This design was run with modified .lib files in place of the original ASAP7 PDK's. Gate delays, capacitances and power were changed (see the excerpt below), so these are not the results of the original ASAP7. The PDK's .lef, .gds and wire RC files are unchanged.

## src/rtl/pipeline_debug_controller.sv

```systemverilog
// -----------------------------------------------------------------------------
// pipeline_debug_controller
//
// Purpose: sequences the 5-stage MIPS pipeline for debug (continuous run,
// single step, halt) from UART command bytes. After every stop it takes over
// the pipeline debug read port and streams a snapshot, MSB-first, 4 bytes per
// word: cycle count, REG_COUNT registers, then MEM_DUMP_WORDS memory words.
//
// Ports:
//   clk            in   system clock, rising edge
//   reset          in   asynchronous, active-high
//   cmd_valid      in   one-cycle strobe, command byte present
//   cmd_data[7:0]  in   'c' run, 's' step, 'h' halt; anything else ignored
//   halt_detected  in   HALT instruction in WB this cycle
//   pipe_en        out  pipeline advance enable
//   debugMode      out  selects the pipeline debug read path
//   DebugAddress   out  register index, or REG_COUNT+k for memory word k
//   dbg_data       in   read data, valid the cycle after DebugAddress
//   tx_valid       out  byte available to the transmitter
//   tx_data[7:0]   out  byte to transmit
//   tx_ready       in   transmitter accepts when tx_valid && tx_ready
//   cycle_count    out  enabled pipeline cycles, saturating
//   busy           out  high outside IDLE and DONE
// -----------------------------------------------------------------------------
module pipeline_debug_controller #(
    parameter int MEM_DUMP_WORDS = 32,
    parameter int REG_COUNT      = 32
) (
    input  logic        clk,
    input  logic        reset,
    input  logic        cmd_valid,
    input  logic [7:0]  cmd_data,
    input  logic        halt_detected,
    output logic        pipe_en,
    output logic        debugMode,
    output logic [31:0] DebugAddress,
    input  logic [31:0] dbg_data,
    output logic        tx_valid,
    output logic [7:0]  tx_data,
    input  logic        tx_ready,
    output logic [31:0] cycle_count,
    output logic        busy
);

    localparam int TOTAL_WORDS = 1 + REG_COUNT + MEM_DUMP_WORDS;
    localparam int IDX_W       = $clog2(TOTAL_WORDS);
    localparam logic [IDX_W-1:0] LAST_IDX = IDX_W'(TOTAL_WORDS - 1);

    localparam logic [7:0] CMD_RUN  = 8'h63;
    localparam logic [7:0] CMD_STEP = 8'h73;
    localparam logic [7:0] CMD_HALT = 8'h68;

    typedef enum logic [2:0] {
        IDLE      = 3'd0,
        RUN       = 3'd1,
        STEP      = 3'd2,
        DUMP_ADDR = 3'd3,
        DUMP_WAIT = 3'd4,
        DUMP_BYTE = 3'd5,
        DONE      = 3'd6
    } state_t;

    // Saturating increment: the counter sticks at all-ones.
    function automatic logic [31:0] sat_inc(input logic [31:0] v);
        if (v == 32'hFFFF_FFFF) begin
            sat_inc = v;
        end else begin
            sat_inc = v + 32'd1;
        end
    endfunction

    state_t            state_r, next_state_s;
    logic [31:0]       cycle_count_r, cycle_next_s;
    logic [31:0]       shift_r;
    logic [31:0]       dbg_addr_r;
    logic [IDX_W-1:0]  word_idx_r;
    logic [1:0]        byte_cnt_r;
    logic              end_flag_r;
    logic              pipe_en_r, debug_mode_r, tx_valid_r, busy_r;
    logic              pipe_en_next_s, debug_mode_next_s, tx_valid_next_s, busy_next_s;
    logic              accept_s, word_done_s, dump_entry_s;

    assign accept_s     = tx_valid_r & tx_ready;
    assign word_done_s  = accept_s & (byte_cnt_r == 2'd3);
    assign dump_entry_s = ((state_r == RUN) || (state_r == STEP)) && (next_state_s == DUMP_BYTE);
    assign cycle_next_s = pipe_en_r ? sat_inc(cycle_count_r) : cycle_count_r;

    assign pipe_en      = pipe_en_r;
    assign debugMode    = debug_mode_r;
    assign DebugAddress = dbg_addr_r;
    assign tx_valid     = tx_valid_r;
    assign tx_data      = shift_r[31:24];
    assign cycle_count  = cycle_count_r;
    assign busy         = busy_r;

    // State register.
    always_ff @(posedge clk or posedge reset) begin
        if (reset) begin
            state_r <= IDLE;
        end else begin
            state_r <= next_state_s;
        end
    end

    // Next-state logic; commands outside IDLE/RUN are dropped.
    always_comb begin
        next_state_s = state_r;
        case (state_r)
            IDLE: begin
                if (cmd_valid && (cmd_data == CMD_RUN)) begin
                    next_state_s = RUN;
                end else if (cmd_valid && (cmd_data == CMD_STEP)) begin
                    next_state_s = STEP;
                end else begin
                    next_state_s = IDLE;
                end
            end
            RUN: begin
                if (halt_detected || (cmd_valid && (cmd_data == CMD_HALT))) begin
                    next_state_s = DUMP_BYTE;
                end else begin
                    next_state_s = RUN;
                end
            end
            STEP:      next_state_s = DUMP_BYTE;
            DUMP_ADDR: next_state_s = DUMP_WAIT;
            DUMP_WAIT: next_state_s = DUMP_BYTE;
            DUMP_BYTE: begin
                if (word_done_s && (word_idx_r == LAST_IDX)) begin
                    next_state_s = end_flag_r ? DONE : IDLE;
                end else if (word_done_s) begin
                    next_state_s = DUMP_ADDR;
                end else begin
                    next_state_s = DUMP_BYTE;
                end
            end
            DONE:    next_state_s = DONE;
            default: next_state_s = IDLE;
        endcase
    end

    // Output decode from the upcoming state so the outputs can be registered
    // yet line up with the state they describe.
    always_comb begin
        pipe_en_next_s    = 1'b0;
        debug_mode_next_s = 1'b0;
        tx_valid_next_s   = 1'b0;
        busy_next_s       = 1'b0;
        case (next_state_s)
            RUN, STEP: begin
                pipe_en_next_s = 1'b1;
                busy_next_s    = 1'b1;
            end
            DUMP_ADDR, DUMP_WAIT: begin
                debug_mode_next_s = 1'b1;
                busy_next_s       = 1'b1;
            end
            DUMP_BYTE: begin
                debug_mode_next_s = 1'b1;
                tx_valid_next_s   = 1'b1;
                busy_next_s       = 1'b1;
            end
            default: begin
                pipe_en_next_s    = 1'b0;
                debug_mode_next_s = 1'b0;
                tx_valid_next_s   = 1'b0;
                busy_next_s       = 1'b0;
            end
        endcase
    end

    // Registered control outputs.
    always_ff @(posedge clk or posedge reset) begin
        if (reset) begin
            pipe_en_r    <= 1'b0;
            debug_mode_r <= 1'b0;
            tx_valid_r   <= 1'b0;
            busy_r       <= 1'b0;
        end else begin
            pipe_en_r    <= pipe_en_next_s;
            debug_mode_r <= debug_mode_next_s;
            tx_valid_r   <= tx_valid_next_s;
            busy_r       <= busy_next_s;
        end
    end

    // Cycle counter, snapshot shift register, word/byte counters, debug address.
    always_ff @(posedge clk or posedge reset) begin
        if (reset) begin
            cycle_count_r <= 32'd0;
            shift_r       <= 32'd0;
            dbg_addr_r    <= 32'd0;
            word_idx_r    <= '0;
            byte_cnt_r    <= 2'd0;
            end_flag_r    <= 1'b0;
        end else begin
            cycle_count_r <= cycle_next_s;

            // The snapshot must include the final enabled cycle, which is
            // being counted on this same edge.
            if (dump_entry_s) begin
                shift_r    <= cycle_next_s;
                word_idx_r <= '0;
                byte_cnt_r <= 2'd0;
                end_flag_r <= halt_detected;
            end else if (state_r == DUMP_WAIT) begin
                shift_r <= dbg_data;
            end else if ((state_r == DUMP_BYTE) && accept_s) begin
                shift_r    <= {shift_r[23:0], 8'h00};
                byte_cnt_r <= byte_cnt_r + 2'd1;
                if (word_done_s && (word_idx_r == LAST_IDX)) begin
                    word_idx_r <= '0;
                end else if (word_done_s) begin
                    word_idx_r <= word_idx_r + IDX_W'(1);
                end else begin
                    word_idx_r <= word_idx_r;
                end
            end else begin
                shift_r <= shift_r;
            end

            // Word index w>=1 reads address w-1, i.e. the index before increment.
            if ((state_r == DUMP_BYTE) && (next_state_s == DUMP_ADDR)) begin
                dbg_addr_r <= 32'(word_idx_r);
            end else if ((next_state_s == IDLE) || (next_state_s == DONE)) begin
                dbg_addr_r <= 32'd0;
            end else begin
                dbg_addr_r <= dbg_addr_r;
            end
        end
    end

endmodule

```

## config.mk

```make
export PLATFORM = asap7
export DESIGN_NAME = pipeline_debug_controller
export DESIGN_NICKNAME = d
export VERILOG_FILES = /design/src/rtl/pipeline_debug_controller.sv
export SDC_FILE = /design/constraint.sdc
export NUM_CORES = 1
export LEC_CHECK = 0
export ABC_CLOCK_PERIOD_IN_PS = 630
export BC_NLDM_LIB_FILES = /design/modified/asap7sc7p5t_AO_RVT_FF_nldm_211120.lib /design/modified/asap7sc7p5t_INVBUF_RVT_FF_nldm_220122.lib /design/modified/asap7sc7p5t_OA_RVT_FF_nldm_211120.lib /design/modified/asap7sc7p5t_SIMPLE_RVT_FF_nldm_211120.lib /design/modified/asap7sc7p5t_SEQ_RVT_FF_nldm_220123.lib
export BUFFER_PORTS_ARGS = -buffer_cell BUFx2_ASAP7_75t_R
export CORE_ASPECT_RATIO = 0.6
export CORE_MARGIN = 2
export CORE_UTILIZATION = 36
export CORNER = BC
export CTS_BUF_LIST = BUFx4_ASAP7_75t_R
export DETAILED_ROUTE_END_ITERATION = 8
export GPL_TIMING_DRIVEN = 0
export MAX_ROUTING_LAYER = M5
export PLACE_DENSITY = 0.55
export SETUP_SLACK_MARGIN = 30.0
export SLEW_MARGIN = 25
export SYNTH_ARGS = -nofsm -noshare
export SYNTH_HDL_FRONTEND = slang
export SYNTH_SLANG_ARGS = --single-unit
```

## constraint.sdc

```tcl
# times in ps, capacitances in fF
create_clock -name clk -period 630 [get_ports clk]
set_input_delay 31.5 -clock clk [delete_from_list [all_inputs] [get_ports clk]]
set_output_delay 31.5 -clock clk [all_outputs]
set_load 2 [all_outputs]
```

## asap7_excerpts/config.mk

```make
# Excerpt of asap7/config.mk
# A value set with ?= is a default, which the design's own settings replace.
export DONT_USE_CELLS          = *x1p*_ASAP7* *xp*_ASAP7*
export DONT_USE_CELLS          += SDF* ICG*
export IO_PLACER_H             ?= M4
export IO_PLACER_V             ?= M5
export PLACE_DENSITY ?= 0.60
export MIN_ROUTING_LAYER       ?= M2
export MIN_CLK_ROUTING_LAYER   ?= M4
export MAX_ROUTING_LAYER       ?= M7
```

## asap7_excerpts/tech.lef

```lef
# Excerpt of asap7/lef/asap7_tech_1x_201209.lef
LAYER M1
  TYPE ROUTING ;
  DIRECTION VERTICAL ;
  PITCH 0.036 ;
  WIDTH 0.018 ;
END M1
LAYER M2
  TYPE ROUTING ;
  DIRECTION HORIZONTAL ;
  WIDTH 0.018 ;
  PITCH 0.045 0.036 ;
END M2
LAYER M3
  TYPE ROUTING ;
  DIRECTION VERTICAL ;
  PITCH 0.036 ;
  WIDTH 0.018 ;
END M3
LAYER M4
  TYPE ROUTING ;
  DIRECTION HORIZONTAL ;
  PITCH 0.048 ;
  WIDTH 0.024 ;
END M4
LAYER M5
  TYPE ROUTING ;
  DIRECTION VERTICAL ;
  PITCH 0.048 ;
  WIDTH 0.024 ;
END M5
LAYER M6
  TYPE ROUTING ;
  DIRECTION HORIZONTAL ;
  PITCH 0.064 ;
  WIDTH 0.032 ;
END M6
LAYER M7
  TYPE ROUTING ;
  DIRECTION VERTICAL ;
  PITCH 0.064 ;
  WIDTH 0.032 ;
  TYPE ROUTING ;
  DIRECTION VERTICAL ;
END M7
# Excerpt of asap7/lef/asap7sc7p5t_28_R_1x_220121a.lef
SITE asap7sc7p5t
  CLASS CORE ;
  SIZE 0.054 BY 0.270 ;
END asap7sc7p5t
```

## asap7_excerpts/setRC.tcl

```tcl
# Excerpt of asap7/setRC.tcl
# kohm/um and fF/um, for estimates until the routed wires are extracted.
set_layer_rc -layer M2 -resistance 4.62311E-02 -capacitance 1.84542E-01
set_layer_rc -layer M3 -resistance 3.63251E-02 -capacitance 1.53955E-01
set_layer_rc -layer M4 -resistance 2.03083E-02 -capacitance 1.89434E-01
set_layer_rc -layer M5 -resistance 1.93005E-02 -capacitance 1.71593E-01
set_layer_rc -layer M6 -resistance 1.18619E-02 -capacitance 1.76146E-01
set_layer_rc -layer M7 -resistance 1.25311E-02 -capacitance 1.47030E-01
set_wire_rc -signal -resistance 3.23151E-02 -capacitance 1.73323E-01
set_wire_rc -clock -resistance 5.13971E-02 -capacitance 1.44549E-01
```

## asap7_excerpts/modified/cells.lib

```liberty
/* modified .lib: these are not the original PDK's values */
/* An excerpt, not the whole library; the values are the modified ones that the flow read. It holds,
   for a selection of cell families, the type with the most total area after synthesis of run 1. It
   also covers part of the worst setup path after synthesis of run 1. Delay tables are given for
   some arcs of that path, cut to the rows and columns near its slews and loads. Further tables are
   examples, with their first few index points only. All files have the units and conditions of the
   first. Other cells, attributes and tables are omitted. */
/* /design/modified/asap7sc7p5t_AO_RVT_FF_nldm_211120.lib (modified) */
library (asap7sc7p5t_AO_RVT_FF_nldm_211120) {
  delay_model : table_lookup;
  capacitive_load_unit (1,ff);
  leakage_power_unit : "1pW";
  time_unit : "1ps";
  voltage_unit : "1V";
  nom_voltage : 0.77;
  lu_table_template (delay_template_7x7_x1) {
    variable_1 : input_net_transition;
    variable_2 : total_output_net_capacitance;
  }
  cell (AO221x2_ASAP7_75t_R) {
    area : 0.16038;
    leakage_power () {
      value : 56.8464;
    }
    pin (Y) {
      direction : output;
      function : "(A1 * A2) + (B1 * B2) + (C)";
    }
    pin (A1) {
      direction : input;
      capacitance : 0.56062;
      rise_capacitance : 0.552864;
      fall_capacitance : 0.56062;
    }
    pin (A2) {
      direction : input;
      capacitance : 0.523689;
      rise_capacitance : 0.521446;
      fall_capacitance : 0.523689;
    }
    pin (B1) {
      direction : input;
      capacitance : 0.610573;
      rise_capacitance : 0.610479;
      fall_capacitance : 0.610573;
    }
    pin (B2) {
      direction : input;
      capacitance : 0.57473;
      rise_capacitance : 0.57473;
      fall_capacitance : 0.569712;
    }
    pin (C) {
      direction : input;
      capacitance : 0.571378;
      rise_capacitance : 0.563571;
      fall_capacitance : 0.571378;
    }
  }
  cell (AOI211x1_ASAP7_75t_R) {
    area : 0.17496;
    pin (Y) {
      direction : output;
      function : "(!A1 * !B * !C) + (!A2 * !B * !C)";
      timing () {
        related_pin : "A1";
        timing_sense : negative_unate;
        timing_type : combinational;
        cell_fall (delay_template_7x7_x1) {
          index_1 ("10, 20");
          index_2 ("5.76, 11.52");
          values ( \
            "47.6223, 81.3037", \
            "50.5652, 84.3073" \
          );
        }
      }
    }
    pin (A1) {
      direction : input;
      capacitance : 0.979874;
      rise_capacitance : 0.970597;
      fall_capacitance : 0.979874;
    }
    pin (A2) {
      direction : input;
      capacitance : 1.06679;
      rise_capacitance : 1.04987;
      fall_capacitance : 1.06679;
    }
    pin (B) {
      direction : input;
      capacitance : 1.04333;
      rise_capacitance : 1.02588;
      fall_capacitance : 1.04333;
    }
    pin (C) {
      direction : input;
      capacitance : 1.13386;
      rise_capacitance : 1.13386;
      fall_capacitance : 1.13209;
    }
  }
}
/* /design/modified/asap7sc7p5t_INVBUF_RVT_FF_nldm_220122.lib (modified) */
library (asap7sc7p5t_INVBUF_RVT_FF_nldm_211120) {
  lu_table_template (delay_template_7x7_x1) {
    variable_1 : input_net_transition;
    variable_2 : total_output_net_capacitance;
  }
  power_lut_template (power_template_7x7_x1) {
    variable_1 : input_transition_time;
    variable_2 : total_output_net_capacitance;
  }
  cell (BUFx2_ASAP7_75t_R) {
    area : 0.0729;
    leakage_power () {
      value : 53.9267;
    }
    pin (Y) {
      direction : output;
      function : "A";
      internal_power () {
        related_pin : "A";
        rise_power (power_template_7x7_x1) {
          index_1 ("5, 10");
          index_2 ("1.44, 2.88, 5.76");
          values ( \
            "0.353732, 0.369875, 0.387008", \
            "0.343144, 0.3572, 0.373511" \
          );
        }
      }
    }
    pin (A) {
      direction : input;
      capacitance : 0.571272;
      rise_capacitance : 0.571272;
      fall_capacitance : 0.570939;
    }
  }
  cell (BUFx6f_ASAP7_75t_R) {
    area : 0.1458;
    pin (Y) {
      direction : output;
      function : "A";
      timing () {
        related_pin : "A";
        timing_sense : positive_unate;
        timing_type : combinational;
        cell_rise (delay_template_7x7_x1) {
          index_1 ("10, 20");
          index_2 ("5.76, 11.52");
          values ( \
            "13.1452, 15.7951", \
            "15.4701, 18.1315" \
          );
        }
      }
    }
    pin (A) {
      direction : input;
      capacitance : 1.31983;
      rise_capacitance : 1.31983;
      fall_capacitance : 1.31632;
    }
  }
  cell (INVx1_ASAP7_75t_R) {
    area : 0.04374;
    leakage_power () {
      value : 18.5912;
    }
    pin (Y) {
      direction : output;
      function : "!A";
      timing () {
        related_pin : "A";
        timing_sense : negative_unate;
        timing_type : combinational;
        cell_rise (delay_template_7x7_x1) {
          index_1 ("20, 40");
          index_2 ("0.72, 1.44, 2.88");
          values ( \
            "12.7689, 16.9853, 23.6292", \
            "17.0264, 22.6177, 31.5178" \
          );
        }
      }
    }
    pin (A) {
      direction : input;
      capacitance : 0.635856;
      rise_capacitance : 0.635821;
      fall_capacitance : 0.635856;
    }
  }
}
/* /design/modified/asap7sc7p5t_OA_RVT_FF_nldm_211120.lib (modified) */
library (asap7sc7p5t_OA_RVT_FF_nldm_211120) {
  lu_table_template (delay_template_7x7_x1) {
    variable_1 : input_net_transition;
    variable_2 : total_output_net_capacitance;
  }
  cell (OA21x2_ASAP7_75t_R) {
    area : 0.10206;
    leakage_power () {
      value : 82.8751;
    }
    pin (Y) {
      direction : output;
      function : "(A1 * B) + (A2 * B)";
      timing () {
        related_pin : "A1";
        timing_sense : positive_unate;
        timing_type : combinational;
        cell_rise (delay_template_7x7_x1) {
          index_1 ("5, 10");
          index_2 ("1.44, 2.88");
          values ( \
            "17.2003, 19.9833", \
            "18.8075, 21.5912" \
          );
        }
      }
    }
    pin (A1) {
      direction : input;
      capacitance : 0.562705;
      rise_capacitance : 0.555209;
      fall_capacitance : 0.562705;
    }
    pin (A2) {
      direction : input;
      capacitance : 0.590126;
      rise_capacitance : 0.590126;
      fall_capacitance : 0.590063;
    }
    pin (B) {
      direction : input;
      capacitance : 0.579052;
      rise_capacitance : 0.579052;
      fall_capacitance : 0.572619;
    }
  }
}
/* /design/modified/asap7sc7p5t_SIMPLE_RVT_FF_nldm_211120.lib (modified) */
library (asap7sc7p5t_SIMPLE_RVT_FF_nldm_250407) {
  lu_table_template (delay_template_7x7) {
    variable_1 : input_net_transition;
    variable_2 : total_output_net_capacitance;
  }
  power_lut_template (power_template_7x7) {
    variable_1 : input_transition_time;
    variable_2 : total_output_net_capacitance;
  }
  cell (AND2x2_ASAP7_75t_R) {
    area : 0.08748;
    cell_leakage_power : 47.5225;
    leakage_power () {
      value : 47.5225;
    }
    pin (Y) {
      direction : output;
      function : "(A * B)";
    }
    pin (A) {
      direction : input;
      capacitance : 0.537251;
      rise_capacitance : 0.537251;
      fall_capacitance : 0.526524;
    }
    pin (B) {
      direction : input;
      capacitance : 0.54816;
      rise_capacitance : 0.547332;
      fall_capacitance : 0.54816;
    }
  }
  cell (AND3x2_ASAP7_75t_R) {
    area : 0.10206;
    pin (Y) {
      direction : output;
      function : "(A * B * C)";
      timing () {
        related_pin : "C";
        timing_sense : positive_unate;
        timing_type : combinational;
        cell_rise (delay_template_7x7) {
          index_1 ("40, 80");
          index_2 ("1.44, 2.88");
          values ( \
            "22.6102, 25.327", \
            "25.4486, 28.2397" \
          );
        }
      }
    }
    pin (A) {
      direction : input;
      capacitance : 0.62142;
      rise_capacitance : 0.620602;
      fall_capacitance : 0.62142;
    }
    pin (B) {
      direction : input;
      capacitance : 0.581718;
      rise_capacitance : 0.581718;
      fall_capacitance : 0.571283;
    }
    pin (C) {
      direction : input;
      capacitance : 0.613242;
      rise_capacitance : 0.613242;
      fall_capacitance : 0.601992;
    }
  }
  cell (NAND2x1_ASAP7_75t_R) {
    area : 0.08748;
    cell_leakage_power : 35.0509;
    leakage_power () {
      value : 35.0509;
    }
    pin (Y) {
      direction : output;
      function : "(!A) + (!B)";
      timing () {
        related_pin : "A";
        timing_sense : negative_unate;
        timing_type : combinational;
        cell_rise (delay_template_7x7) {
          index_1 ("5, 10");
          index_2 ("0.72, 1.44, 2.88");
          values ( \
            "11.6324, 14.6358, 20.474", \
            "14.091, 17.1123, 22.9902" \
          );
        }
      }
    }
    pin (A) {
      direction : input;
      capacitance : 1.14372;
      rise_capacitance : 1.14372;
      fall_capacitance : 1.10803;
    }
    pin (B) {
      direction : input;
      capacitance : 1.14538;
      rise_capacitance : 1.14368;
      fall_capacitance : 1.14538;
    }
  }
  cell (NOR2x1_ASAP7_75t_R) {
    area : 0.08748;
    cell_leakage_power : 17.8904;
    leakage_power () {
      value : 17.8904;
    }
    pin (Y) {
      direction : output;
      function : "(!A * !B)";
      timing () {
        related_pin : "A";
        timing_sense : negative_unate;
        timing_type : combinational;
        cell_rise (delay_template_7x7) {
          index_1 ("5, 10");
          index_2 ("0.72, 1.44");
          values ( \
            "7.75681, 9.91643", \
            "9.1501, 11.3786" \
          );
        }
      }
    }
    pin (A) {
      direction : input;
      capacitance : 1.24196;
      rise_capacitance : 1.20013;
      fall_capacitance : 1.24196;
    }
    pin (B) {
      direction : input;
      capacitance : 1.25878;
      rise_capacitance : 1.25878;
      fall_capacitance : 1.25654;
    }
  }
  cell (OR3x1_ASAP7_75t_R) {
    area : 0.08748;
    cell_leakage_power : 43.684;
    leakage_power () {
      value : 43.684;
    }
    pin (Y) {
      direction : output;
      function : "(A) + (B) + (C)";
      timing () {
        related_pin : "A";
        timing_sense : positive_unate;
        timing_type : combinational;
        cell_rise (delay_template_7x7) {
          index_1 ("5, 10, 20");
          index_2 ("0.72, 1.44, 2.88");
          values ( \
            "9.48625, 11.4628, 15.1675", \
            "10.8226, 12.8016, 16.5135", \
            "12.6479, 14.6555, 18.4181" \
          );
        }
      }
    }
    pin (A) {
      direction : input;
      capacitance : 0.732138;
      rise_capacitance : 0.732138;
      fall_capacitance : 0.730763;
    }
    pin (B) {
      direction : input;
      capacitance : 0.686769;
      rise_capacitance : 0.673635;
      fall_capacitance : 0.686769;
    }
    pin (C) {
      direction : input;
      capacitance : 0.72382;
      rise_capacitance : 0.709143;
      fall_capacitance : 0.72382;
    }
  }
  cell (TIEHIx1_ASAP7_75t_R) {
    area : 0.04374;
    cell_leakage_power : 0.501611;
    leakage_power () {
      value : 0.501611;
    }
    pin (H) {
      direction : output;
      function : "1";
    }
  }
  cell (XNOR2x2_ASAP7_75t_R) {
    area : 0.16038;
    cell_leakage_power : 69.4643;
    leakage_power () {
      value : 69.4643;
    }
    pin (Y) {
      direction : output;
      function : "(A * B) + (!A * !B)";
      timing () {
        related_pin : "A";
        timing_sense : non_unate;
        timing_type : combinational;
        cell_rise (delay_template_7x7) {
          index_1 ("5, 10");
          index_2 ("1.44, 2.88");
          values ( \
            "25.0897, 27.8333", \
            "26.4877, 29.2378" \
          );
        }
      }
      internal_power () {
        related_pin : "B";
        rise_power (power_template_7x7) {
          index_1 ("5, 10");
          index_2 ("1.44, 2.88");
          values ( \
            "1.61439, 1.63986", \
            "1.59897, 1.62292" \
          );
        }
      }
    }
    pin (A) {
      direction : input;
      capacitance : 1.30951;
      rise_capacitance : 1.30175;
      fall_capacitance : 1.30951;
    }
    pin (B) {
      direction : input;
      capacitance : 1.22735;
      rise_capacitance : 1.22735;
      fall_capacitance : 1.11104;
    }
  }
}
/* /design/modified/asap7sc7p5t_SEQ_RVT_FF_nldm_220123.lib (modified) */
library (asap7sc7p5t_SEQ_RVT_FF_nldm_220123) {
  lu_table_template (delay_template_7x7) {
    variable_1 : input_net_transition;
    variable_2 : total_output_net_capacitance;
  }
  power_lut_template (passive_power_template_7x1) {
    variable_1 : input_transition_time;
  }
  cell (DFFASRHQNx1_ASAP7_75t_R) {
    area : 0.37908;
    leakage_power () {
      value : 97.2422;
    }
    pin (QN) {
      direction : output;
      function : "IQN";
      timing () {
        related_pin : "CLK";
        timing_sense : non_unate;
        timing_type : rising_edge;
        cell_fall (delay_template_7x7) {
          index_1 ("5, 10, 20");
          index_2 ("2.88, 5.76");
          values ( \
            "58.9133, 71.0513", \
            "60.8511, 72.9854", \
            "64.3849, 76.5198" \
          );
        }
      }
    }
    pin (CLK) {
      direction : input;
      capacitance : 0.533341;
      rise_capacitance : 0.533341;
      fall_capacitance : 0.533135;
      internal_power () {
        when : "(!D * !RESETN * !SETN * !QN)";
        rise_power (passive_power_template_7x1) {
          index_1 ("5, 10, 20");
          values ( \
            "0.49506, 0.487897, 0.480959" \
          );
        }
      }
    }
    pin (D) {
      direction : input;
      capacitance : 0.660835;
      rise_capacitance : 0.660835;
      fall_capacitance : 0.657742;
    }
    pin (RESETN) {
      direction : input;
      capacitance : 0.851084;
      rise_capacitance : 0.851084;
      fall_capacitance : 0.848321;
    }
    pin (SETN) {
      direction : input;
      capacitance : 1.23433;
      rise_capacitance : 1.23184;
      fall_capacitance : 1.23433;
    }
    ff (IQN,IQNN) {
      clear : "!SETN";
      clocked_on : "CLK";
      next_state : "!D";
      preset : "!RESETN";
    }
  }
}
```

Results with the modified .lib:
The excerpt's cells in the synthesized netlist of run 1
Instances and area: DFFASRHQNx1 (number 88, area of all instances 33.359 µm²); BUFx2 (number 53, area of all instances 3.864 µm²); XNOR2x2 (number 24, area of all instances 3.849 µm²); INVx1 (number 86, area of all instances 3.762 µm²); NAND2x1 (number 27, area of all instances 2.362 µm²); AO221x2 (number 13, area of all instances 2.085 µm²); NOR2x1 (number 22, area of all instances 1.925 µm²); AND2x2 (number 21, area of all instances 1.837 µm²); OR3x1 (number 19, area of all instances 1.662 µm²); OA21x2 (number 13, area of all instances 1.327 µm²); BUFx6f (number 4, area of all instances 0.583 µm²); AOI211x1 (number 2, area of all instances 0.350 µm²); AND3x2 (number 1, area of all instances 0.102 µm²); TIEHIx1 (number 1, area of all instances 0.044 µm²); types not in the excerpt (29) (number 168, area of all instances 19.785 µm²); total (number 542, area of all instances 76.895 µm²).

Worst setup path after synthesis of run 1, arc by arc
Ideal clock, no wire load.

Path type: reg2reg. Clock arrival at the launching flip-flop: 0.0 ps.

Arcs: DFFASRHQNx1 (arc CLK -> QN, edges rise -> fall, input transition 0.0 ps, output load 3.62 fF, arc delay 60.1 ps, output arrival 60.1 ps); INVx1 (arc A -> Y, edges fall -> rise, input transition 38.2 ps, output load 1.18 fF, arc delay 20.1 ps, output arrival 80.2 ps); AND4x1 (arc D -> Y, edges rise -> rise, input transition 24.2 ps, output load 1.78 fF, arc delay 25.0 ps, output arrival 105.3 ps); AO21x1 (arc A1 -> Y, edges rise -> rise, input transition 15.8 ps, output load 0.97 fF, arc delay 21.6 ps, output arrival 126.9 ps); AOI211x1 (arc A1 -> Y, edges rise -> fall, input transition 13.6 ps, output load 6.57 fF, arc delay 53.4 ps, output arrival 180.3 ps); INVx2 (arc A -> Y, edges fall -> rise, input transition 98.9 ps, output load 5.17 fF, arc delay 42.6 ps, output arrival 223.0 ps); AND3x2 (arc C -> Y, edges rise -> rise, input transition 52.9 ps, output load 2.64 fF, arc delay 25.8 ps, output arrival 248.8 ps); BUFx6f (arc A -> Y, edges rise -> rise, input transition 13.3 ps, output load 6.27 fF, arc delay 14.2 ps, output arrival 262.9 ps); AO221x2 (arc B2 -> Y, edges rise -> rise, input transition 8.9 ps, output load 0.66 fF, arc delay 29.0 ps, output arrival 291.9 ps).

Data arrival time: 291.9 ps. Required time: 610.9 ps. Setup slack: 319.0 ps.

Results with the modified .lib:
==> out/qor_table.md, run 1 <==
| Parameter | This run |
| --- | --- |
| Hold Fails Final Rpt | 0 |
| Clk slew on worst S/H paths | 20 ps |
| Post-route setup TNS | 0 ps |
| Fraction of synthesized cell area taken by the top area cell type | 43.4% |
| Leakage power figure | 25.5 nW |
| Post-synthesis cell count | 542 |
| Arrival time worst endpoint | 380 ps |
| DPL Wire Length | 1720 um |
| Most instantiated cells after synthesis | DFFASRHQNx1 (88), INVx1 (86), BUFx2 (53), NAND2x1 (27), XNOR2x2 (24) |
| Largest net degree at the start of global routing | 31 |
| Post-synthesis cell type with the largest combined area | DFFASRHQNx1 |
| GRT overflow | 0 |
| Antenna violation net count after detailed routing | 0 |
| Final critical-path required period | 352 ps |
| Most frequently used cell type in the post-synthesis netlist | DFFASRHQNx1 |
| Total I/O pin count | 121 |
| Ratio of cells with drive above 1 in the final layout | 38.5% |
| Required time at the endpoint of the critical path | 658 ps |
| Post-layout total power | 1.21 mW |
| Post-cts resize count | 0 |
| Number of vias in the routed layout | 6099 |
| Number of hold-repair buffers added at the cts stage | 3 |
| Core region area | 208 um^2 |
| Post-layout nets | 810 |
| Setup-violating endpoint count in the final report | 0 |
| Placer congestion estimate | 0.624 |
| Worst voltage drop across the vdd grid | 3.08 mV |
| Biggest area contributors in the synthesized netlist | DFFASRHQNx1 (43%), BUFx2 (5.0%), XNOR2x2 (5.0%) |
| Routed len/inst | 2.56 um |
| Clock root cell | BUFx4 |
| Synth cell types | 43 |
| Residual DRC | 0 |
| First-pass GRT wire length | 3170 um |
| Standard-cell rows | 41 |
| Clock Latency Late Sink | 45 ps |
| Synthesis-stage register bit count | 88 |
| Setup crit end kind | flop |
| Total inserted antenna cells | 0 |
| Number of sinks handled by clock tree synthesis | 88 |
| Total of max-cap violations | 0 |
| Buffers inserted during post-CTS setup optimization | 0 |
| Post-detailed-routing wire length | 2180 um |
| Path type of the worst setup path | reg -> reg |
| Vias in the first global route | 5262 |
| Worst hold-check path type | in -> reg |
| Share of the clock period used by the worst path after layout | 55.9% |
| RSZ-0062 raised after global routing | no |
| Area Overhead vs Synth | 21.9% |
| Setup Skew | 3.99 ps |
| Overall die area | 350 um^2 |
| Num CTS Buffers | 9 |
| Syn. warnings | 1 |
| Floorplan die height | 15.3 um |
| Filler Cells Inserted | 1096 |
| Actual transition at the worst max-transition pin | 133 ps |
| Result of the run | complete, no violations |
| Detailed-routing iteration count for the pre-antenna-repair pass | 2 |
| Element type at the critical path start | flop |
| CP max FO | 10 |
| Maximum clock frequency | 2840 MHz |
| Horizontal die dimension | 22.9 um |
| Top flip-flop cell by instance count after synthesis | DFFASRHQNx1 |
| Average size of a mapped cell | 0.142 um^2 |
| Per-cell via count in the routed design | 7.17 |
| Share of the yosys chip area belonging to registers | 43.4% |
| Post-synthesis cell area | 76.9 um^2 |
| TritonCTS clock tree | built |
| DRC violation total after the first TritonRoute iteration | 195 |
| Async set-or-reset flop fraction in the synthesized netlist | 100% |
| Clk buf depth | 2 |
| Max-slew violation total from the final report | 0 |
| Relative max-transition margin | 58.6% |
| Pwr dens | 12900 nW/um^2 |
| Initial Utilization | 37.0% |
| Overall track demand over capacity in global routing | 9.65% |
| Number of port buffers | 95 |
| Maximum level of the CTS H-tree | 3 |
[cell type report]
class	instances	area [um^2]	area share, %
tie cells	113	4.94	5.27
repair buffers	101	8.11	8.65
inverters	88	3.92	4.19
multi-input cells	303	34.7	37.1
well taps	82	2.39	2.55
plain buffers	61	4.83	5.15
flip-flops and latches	88	33.4	35.6
clock inverters	4	0.306	0.327
clock buffers	11	1.12	1.20
[routing by layer]
layer	up-vias	wire length [um]	GRT usage, %
M7	-	0	-
M6	0	0	-
M5	0	104	2.27
M4	84	256	3.14
M3	451	838	11.7
M2	3392	980	19.4
M1	2172	-	-
[path summary, 6_finish.rpt]
check / start / end / slack, ps / cells past startpoint
min reg2reg: DebugAddress[0] / DebugAddress[0] / 47 / 1
min in group asynchronous: reset / busy / 17 / 5
max: word_idx_r[6] / shift_r[31] / 278 / 8
max reg2reg: word_idx_r[6] / shift_r[31] / 278 / 8
max in group asynchronous: reset / shift_r[29] / 552 / 6
min: dbg_data[3] / shift_r[3] / 8 / 2
[state kept, by name, indices dropped and copies added, names as in the netlist]
signal	cells
byte_cnt_r	2
end_flag_r	1
state_r	3
DebugAddress	7
pipe_en	1
tx_valid	1
word_idx_r	7
busy	1
shift_r	32
cycle_count	32
debugMode	1
[cell usage in the layout (no fill, tap or decap), drive strengths merged, types with 5 or more instances in the layout]
| cell type | n |
|---|---|
| OR4 | 16 |
| AND3 | 16 |
| AO21 | 18 |
| OR3 | 20 |
| XNOR2 | 24 |
| BUF | 173 |
| DFFASRHQN | 88 |
| AND5 | 11 |
| OR5 | 8 |
| OAI22 | 7 |
| TIEHI | 88 |
| OA21 | 13 |
| NAND2 | 28 |
| OAI21 | 5 |
| AO221 | 13 |
| TIELO | 25 |
| AO32 | 13 |
| OA211 | 11 |
| AND4 | 16 |
| OR2 | 13 |
| NOR2 | 22 |
| AND2 | 21 |
| INV | 92 |
[power by group]
part | switching (mW) | internal [mW] | leakage (nW)
logic | 0.286 | 0.372 | 20.0
registers | 0.0388 | 0.369 | 4.81
clock network | 0.0769 | 0.0696 | 0.640
total | 0.402 | 0.810 | 25.5
[critical path, cell delays in order, from the launching register on]
cell         delay (ps)
DFFASRHQNx1          70
INVx1                24
AND4x1               27
AO21x1               24
AOI211x1             59
INVx2                51
BUFx3                27
AO32x1               29
OA21x2               18
[cells by family (layout without fill, tap and decap cells)]
group	after synthesis	in the layout	share of synthesized area, %
compound gates	101	101	17.6
xor+xnor	26	26	5.42
buf+inv	149	265	11.3
flops	88	88	43.4
other cells	2	113	0.114
simple gates	176	176	22.2
[per-stage QoR]
step	utilization [%]	instance area (um^2)	worst slack (ps)	instances	hold slack [ps]
after floorplan	-	81.8	319	653	45.2
after global placement	43.8	91.1	257	830	46.8
after detailed placement	44.3	92.1	288	833	36.8
after CTS	45.0	93.7	281	851	5.97
after global routing	45.0	93.7	268	851	5.70
final	45.0	93.7	278	851	8.18
Note: power is estimated with default switching activity, not from simulation.
==> run 2: changes to the inputs <==
--- a/config.mk
+++ b/config.mk
@@ -5,7 +5,7 @@
 export SDC_FILE = /design/constraint.sdc
 export NUM_CORES = 1
 export LEC_CHECK = 0
-export ABC_CLOCK_PERIOD_IN_PS = 630
+export ABC_CLOCK_PERIOD_IN_PS = 370
 export BC_NLDM_LIB_FILES = /design/modified/asap7sc7p5t_AO_RVT_FF_nldm_211120.lib /design/modified/asap7sc7p5t_INVBUF_RVT_FF_nldm_220122.lib /design/modified/asap7sc7p5t_OA_RVT_FF_nldm_211120.lib /design/modified/asap7sc7p5t_SIMPLE_RVT_FF_nldm_211120.lib /design/modified/asap7sc7p5t_SEQ_RVT_FF_nldm_220123.lib
 export BUFFER_PORTS_ARGS = -buffer_cell BUFx2_ASAP7_75t_R
 export CORE_ASPECT_RATIO = 0.6
==> constraint.sdc (replaced) <==
# times in ps, capacitances in fF
create_clock -name clk -period 370 [get_ports clk]
set_input_delay 18.5 -clock clk [delete_from_list [all_inputs] [get_ports clk]]
set_output_delay 18.5 -clock clk [all_outputs]
set_load 2 [all_outputs]
Results with the modified .lib:
==> run 2 against run 1 <==
Sequential share of layout area fell by 0.30 points. First-iteration DRC count is 5.1% lower. Combinational power increased by 75%. Power increased by 72%. Clock power increased by 69%. Register-to-register slack got worse by 220 ps. Core utilization increased by 0.38 points. Largest cell class unchanged. Maximum frequency rose by 14%. Hold slack worse by 6.5 ps. Setup slack lost 220 ps. Wire length grew 0.60%. Cell count increased by 1.2%.
==> out/qor_table.md, run 2 (synthesis gave the netlist of run 1 again) <==
| Parameter | This run |
| --- | --- |
| Sequential cell area | 33.4 um^2 |
| Number of vias in the routed layout | 6146 |
| Initial Utilization | 37.0% |
| Actual transition at the worst max-transition pin | 92.1 ps |
| Setup crit end kind | flop |
| Post-route setup TNS | 0 ps |
| Most frequent cells in the layout | BUFx2 (157), DFFASRHQNx1 (88), TIEHIx1 (88), INVx1 (85), NAND2x1 (27) |
| Horizontal die dimension | 22.9 um |
| DRC violation total after the first TritonRoute iteration | 185 |
| Final critical-path required period | 309 ps |
| M3 routed wirelength | 848 um |
| Detailed-routing iteration count for the pre-antenna-repair pass | 4 |
| Element type at the critical path start | flop |
| Switching power | 690 uW |
| Post-layout nets | 820 |
| Number of port buffers | 95 |
| Overall track demand over capacity in global routing | 9.71% |
| Register share of total power | 33.2% |
| Core region area | 208 um^2 |
| Worst hold-check path type | in -> reg |
| Vias in the first global route | 5320 |
| Per-cell via count in the routed design | 7.14 |
| Total inserted antenna cells | 0 |
| Maximum clock frequency | 3240 MHz |
| Routed len/inst | 2.55 um |
| Antenna violation net count after detailed routing | 0 |
| Share of the clock period used by the worst path after layout | 83.5% |
| Number of sinks handled by clock tree synthesis | 88 |
| Floorplan die height | 15.3 um |
| TritonCTS clock tree | built |
| RSZ-0062 raised after global routing | no |
| Area Overhead vs Synth | 22.9% |
| Max layer used | M5 |
| Leakage power figure | 25.8 nW |
| Clock root cell | BUFx4 |
| Total of max-cap violations | 0 |
| Int Pwr | 1.40 mW |
| Num CTS Buffers | 9 |
| Multi-input combinational cell area | 34.7 um^2 |
| Overall die area | 350 um^2 |
| Result of the run | complete, no violations |
| Max-slew violation total from the final report | 0 |
| Setup Skew | 3.99 ps |
| Relative max-transition margin | 71.2% |
| Worst voltage drop across the vdd grid | 5.46 mV |
| Filler Cells Inserted | 1105 |
| Post-cts resize count | 0 |
| Post-detailed-routing wire length | 2190 um |
| Placer congestion estimate | 0.624 |
| Arrival time worst endpoint | 349 ps |
| Layout Utilization | 45.4% |
| Clk slew on worst S/H paths | 20 ps |
| Standard-cell rows | 41 |
| Residual DRC | 0 |
| Most common cell after layout, fill and taps aside | BUFx2 |
| First-pass GRT wire length | 3200 um |
| Post-layout total power | 2.09 mW |
| Pwr dens | 22100 nW/um^2 |
| Clk buf depth | 2 |
| Sw frac | 33.0% |
| Maximum level of the CTS H-tree | 3 |
| M4 Routed Length | 250 um |
| Fraction of power consumed by combinational cells | 54.9% |
| M2 routed wirelength after detailed routing | 989 um |
| Clock power frac | 11.9% |
| Path type of the worst setup path | reg -> reg |
| Total I/O pin count | 121 |
| DPL Wire Length | 1720 um |
| Largest net degree at the start of global routing | 31 |
| Required time at the endpoint of the critical path | 410 ps |
| Clock Latency Late Sink | 45 ps |
| Setup-violating endpoint count in the final report | 0 |
| CP max FO | 10 |
| GRT overflow | 0 |
| Hold Fails Final Rpt | 0 |
| Ratio of cells with drive above 1 in the final layout | 39.3% |
run 2: cell types whose count changed in the layout (fill, tap and decap cells not counted), sizes merged:
cell	before	now
BUF	173	183
run 2: path summary, 6_finish.rpt:
| check | startpoint | endpoint | slack (ps) | cells past startpoint |
|---|---|---|---|---|
| worst max-delay path | word_idx_r[6] | word_idx_r[0] | 61 | 9 |
| worst min-delay path | dbg_data[5] | shift_r[5] | 2 | 3 |
| worst max register to register | word_idx_r[6] | word_idx_r[0] | 61 | 9 |
| worst min register to register | DebugAddress[0] | DebugAddress[0] | 47 | 1 |
| max in group asynchronous | reset | shift_r[29] | 306 | 6 |
| min in group asynchronous | reset | busy | 3 | 5 |
run 2: cell type report:
class	instances	share of cell area (%)
clock inverters	4	0.324
plain buffers	61	5.11
multi-input cells	303	36.8
inverters	88	4.15
repair buffers	111	9.41
flip-flops and latches	88	35.3
well taps	82	2.53
tie cells	113	5.23
clock buffers	11	1.19
run 2: metrics by stage:
stage | instances | cell area (um^2) | setup WS, ps | hold WS, ps
detailed placement | 833 | 92.1 | 28.2 | 23.8
finish | 861 | 94.5 | 61.0 | 1.64
global route | 861 | 94.5 | 53.2 | 0.0907
global placement | 830 | 91.1 | 10.4 | 45.4
CTS | 860 | 94.4 | 64.4 | 0.646
floorplan | 653 | 81.8 | 59.0 | 33.9
run 2: power by group through the flow:
stage               logic [mW]  clock network, mW  registers (mW)
detailed placement        1.12                  0           0.706
floorplan                0.924                  0           0.699
global route              1.19              0.262           0.699
CTS                       1.14              0.254           0.693
finish                    1.15              0.249           0.693
global placement          1.10                  0           0.711
run 2: critical path, stage by stage (launching register included):
cell	delay, ps
DFFASRHQNx1	70
INVx1	24
AND4x1	27
AO21x1	24
AOI211x1	29
BUFx3	21
BUFx3	15
OR3x1	28
BUFx2	26
OA211x2	36
run 2: metal layers:
metal	GRT usage [%]	vias up
M7	-	-
M3	11.9	443
M6	-	0
M4	2.98	81
M1	-	2192
M2	19.6	3430
M5	2.27	0
run 2: what timing repair did:
item | in CTS | in global routing
hold buffers | 8 | 1
setup buffers | 4 | 0
hold endpoints to repair | 63 | 1
endpoints found under the setup margin | 24 | 0
==> run 3: changes to the inputs <==
--- a/config.mk
+++ b/config.mk
@@ -5,7 +5,7 @@
 export SDC_FILE = /design/constraint.sdc
 export NUM_CORES = 1
 export LEC_CHECK = 0
-export ABC_CLOCK_PERIOD_IN_PS = 370
+export ABC_CLOCK_PERIOD_IN_PS = 315
 export BC_NLDM_LIB_FILES = /design/modified/asap7sc7p5t_AO_RVT_FF_nldm_211120.lib /design/modified/asap7sc7p5t_INVBUF_RVT_FF_nldm_220122.lib /design/modified/asap7sc7p5t_OA_RVT_FF_nldm_211120.lib /design/modified/asap7sc7p5t_SIMPLE_RVT_FF_nldm_211120.lib /design/modified/asap7sc7p5t_SEQ_RVT_FF_nldm_220123.lib
 export BUFFER_PORTS_ARGS = -buffer_cell BUFx2_ASAP7_75t_R
 export CORE_ASPECT_RATIO = 0.6
==> constraint.sdc (replaced) <==
# times in ps, capacitances in fF
create_clock -name clk -period 315 [get_ports clk]
set_input_delay 15.75 -clock clk [delete_from_list [all_inputs] [get_ports clk]]
set_output_delay 15.75 -clock clk [all_outputs]
set_load 2 [all_outputs]
Results with the modified .lib:
==> run 3 against run 2 <==
Sequential share of layout area down 1.1 points. Clock power increased by 12%. Count of clock-buffer cells in the layout shrank 2. Core utilization increased by 1.4 points. Design area grew 3.1%. Non-clock buffer count grew 32. Power increased by 20%. Critical path depth is 3 lower. Maximum frequency up 11%. Critical path type unchanged. Critical endpoint is now shift_r[27]. Highest routed layer unchanged.
==> out/qor_table.md, run 3 (synthesis gave the netlist of run 1 again) <==
| Parameter | This run |
| --- | --- |
| Result of the run | complete, no violations |
| Pwr dens | 25800 nW/um^2 |
| Clk slew on worst S/H paths | 19 ps |
| GRT overflow | 0 |
| Hold Fails Final Rpt | 0 |
| Largest net degree at the start of global routing | 30 |
| Initial Utilization | 37.0% |
| Area Overhead vs Synth | 26.7% |
| RSZ-0062 raised after global routing | yes |
| Flop-to-flop setup slack | 36 ps |
| Clock Latency Late Sink | 46 ps |
| Ratio of cells with drive above 1 in the final layout | 42.9% |
| Horizontal die dimension | 22.9 um |
| Core region area | 208 um^2 |
| Overall track demand over capacity in global routing | 9.62% |
| Max-slew violation total from the final report | 0 |
| Beginning of the critical path | pipe_en |
| DPL Wire Length | 1720 um |
| Startpoint of the most critical register-to-register path | pipe_en |
| M2 routed wirelength after detailed routing | 945 um |
| Actual transition at the worst max-transition pin | 90.1 ps |
| Maximum single-stage delay on the critical path | 67 ps |
| Maximum level of the CTS H-tree | 3 |
| M3 routed wirelength | 905 um |
| Detailed-routing iteration count for the pre-antenna-repair pass | 5 |
| Post-detailed-routing wire length | 2200 um |
| Most frequent cells in the layout | BUFx2 (162), DFFASRHQNx1 (88), TIEHIx1 (88), INVx1 (83), BUFx3 (33) |
| Clock power frac | 11.1% |
| Required time at the endpoint of the critical path | 344 ps |
| Fraction of power consumed by combinational cells | 56.6% |
| Overall die area | 350 um^2 |
| Total of max-cap violations | 0 |
| Final critical-path required period | 279 ps |
| Number of port buffers | 95 |
| TritonCTS clock tree | built |
| Arrival time worst endpoint | 308 ps |
| Number of sinks handled by clock tree synthesis | 88 |
| CP max stage cell | DFFASRHQNx1 |
| Num CTS Buffers | 9 |
| Antenna violation net count after detailed routing | 0 |
| Setup Skew | 3.66 ps |
| Worst hold start | dbg_data[3] |
| Path type of the worst setup path | reg -> reg |
| Clock root cell | BUFx4 |
| First-pass GRT wire length | 3180 um |
| Standard-cell rows | 41 |
| Cell area after layout | 97.5 um^2 |
| Worst voltage drop across the vdd grid | 7.04 mV |
| Most common cell after layout, fill and taps aside | BUFx2 |
| Relative max-transition margin | 71.8% |
| Sw frac | 32.9% |
| Share of the clock period used by the worst path after layout | 88.6% |
| Vias in the first global route | 5405 |
| Routed len/inst | 2.46 um |
| Setup crit end kind | flop |
| DRC violation total after the first TritonRoute iteration | 177 |
| Floorplan die height | 15.3 um |
| Layout Utilization | 46.8% |
| Placer congestion estimate | 0.646 |
| Number of vias in the routed layout | 6243 |
| Switching power | 829 uW |
| Post-layout nets | 852 |
| Element type at the critical path start | flop |
| Residual DRC | 0 |
| Worst hold-check path type | in -> reg |
| Register share of total power | 32.3% |
| M4 Routed Length | 243 um |
| Cell-by-cell listing of the critical path | INVx1 -> OA31x2 -> AND4x1 -> AND5x1 -> XNOR2x2 -> AO221x2 |
| Maximum clock frequency | 3580 MHz |
| Total placed instance area | 92.0 um^2 |
| Int Pwr | 1.69 mW |
| Setup-violating endpoint count in the final report | 0 |
| CP max FO | 8 |
| Per-cell via count in the routed design | 6.98 |
| Total I/O pin count | 121 |
| Leakage power figure | 28.4 nW |
| Clk buf depth | 2 |
| Total inserted antenna cells | 0 |
==> run 3: worst paths after layout <==
kind,endpoint,depth (start not counted)
max,shift_r[27],6
min,shift_r[3],3
max reg2reg,shift_r[27],6
min reg2reg,DebugAddress[0],1
max in group asynchronous,shift_r[16],7
min in group asynchronous,word_idx_r[4],6
==> run 3: power groups by stage <==
stage / clock network, mW / logic (mW) / registers, mW
4_1_cts: 0.285 / 1.36 / 0.816
5_1_grt: 0.298 / 1.48 / 0.818
3_3_place_gp: 0 / 1.29 / 0.836
3_5_place_dp: 0 / 1.31 / 0.831
2_1_floorplan: 0 / 1.09 / 0.821
6_report: 0.280 / 1.42 / 0.813
==> run 3: stage by stage <==
stage	instances	worst slack, ps	hold slack (ps)	power (mW)	setup TNS [ps]
floorplan	653	3.97	31.1	1.91	0
global placement	830	-32.8	42.7	2.13	-2952
detailed placement	833	-24.7	27.5	2.14	-586
CTS	877	27.0	0.189	2.47	0
global route	894	29.2	0.733	2.59	0
finish	894	36.0	2.69	2.52	0
==> run 3: area by class of cell <==
type | count | area [um^2]
clock buffers | 9 | 0.919
fillers | 1120 | 111
plain buffers | 61 | 4.91
clock inverters | 7 | 0.525
inverters | 88 | 3.99
repair buffers | 143 | 11.5
well taps | 82 | 2.39
tie cells | 113 | 4.94
multi-input cells | 303 | 34.9
flip-flops and latches | 88 | 33.4
==> run 3: layer usage <==
layer / track usage (%) / vias up / part of all wire, %
M4: 3.10 / 89 / 11
M1: - / 2257 / -
M3: 12.4 / 463 / 41
M5: 2.34 / 0 / 4.9
M7: - / - / 0
M6: - / 0 / 0
M2: 18.5 / 3434 / 43
==> run 3: worst max-delay path: cells and delay by family (launching register included) <==
family	cells	cell delay, ps
xor+xnor	1	28
flops	1	67
buf+inv	1	36
compound gates	2	62
simple gates	2	68
==> run 3: repair_timing <==
action,in CTS,in global routing
pin swaps,4,6
endpoints found under the hold margin,25,4
endpoints found under the setup margin,53,38
hold buffers,12,4
resized for setup,2,15
setup buffers,16,13
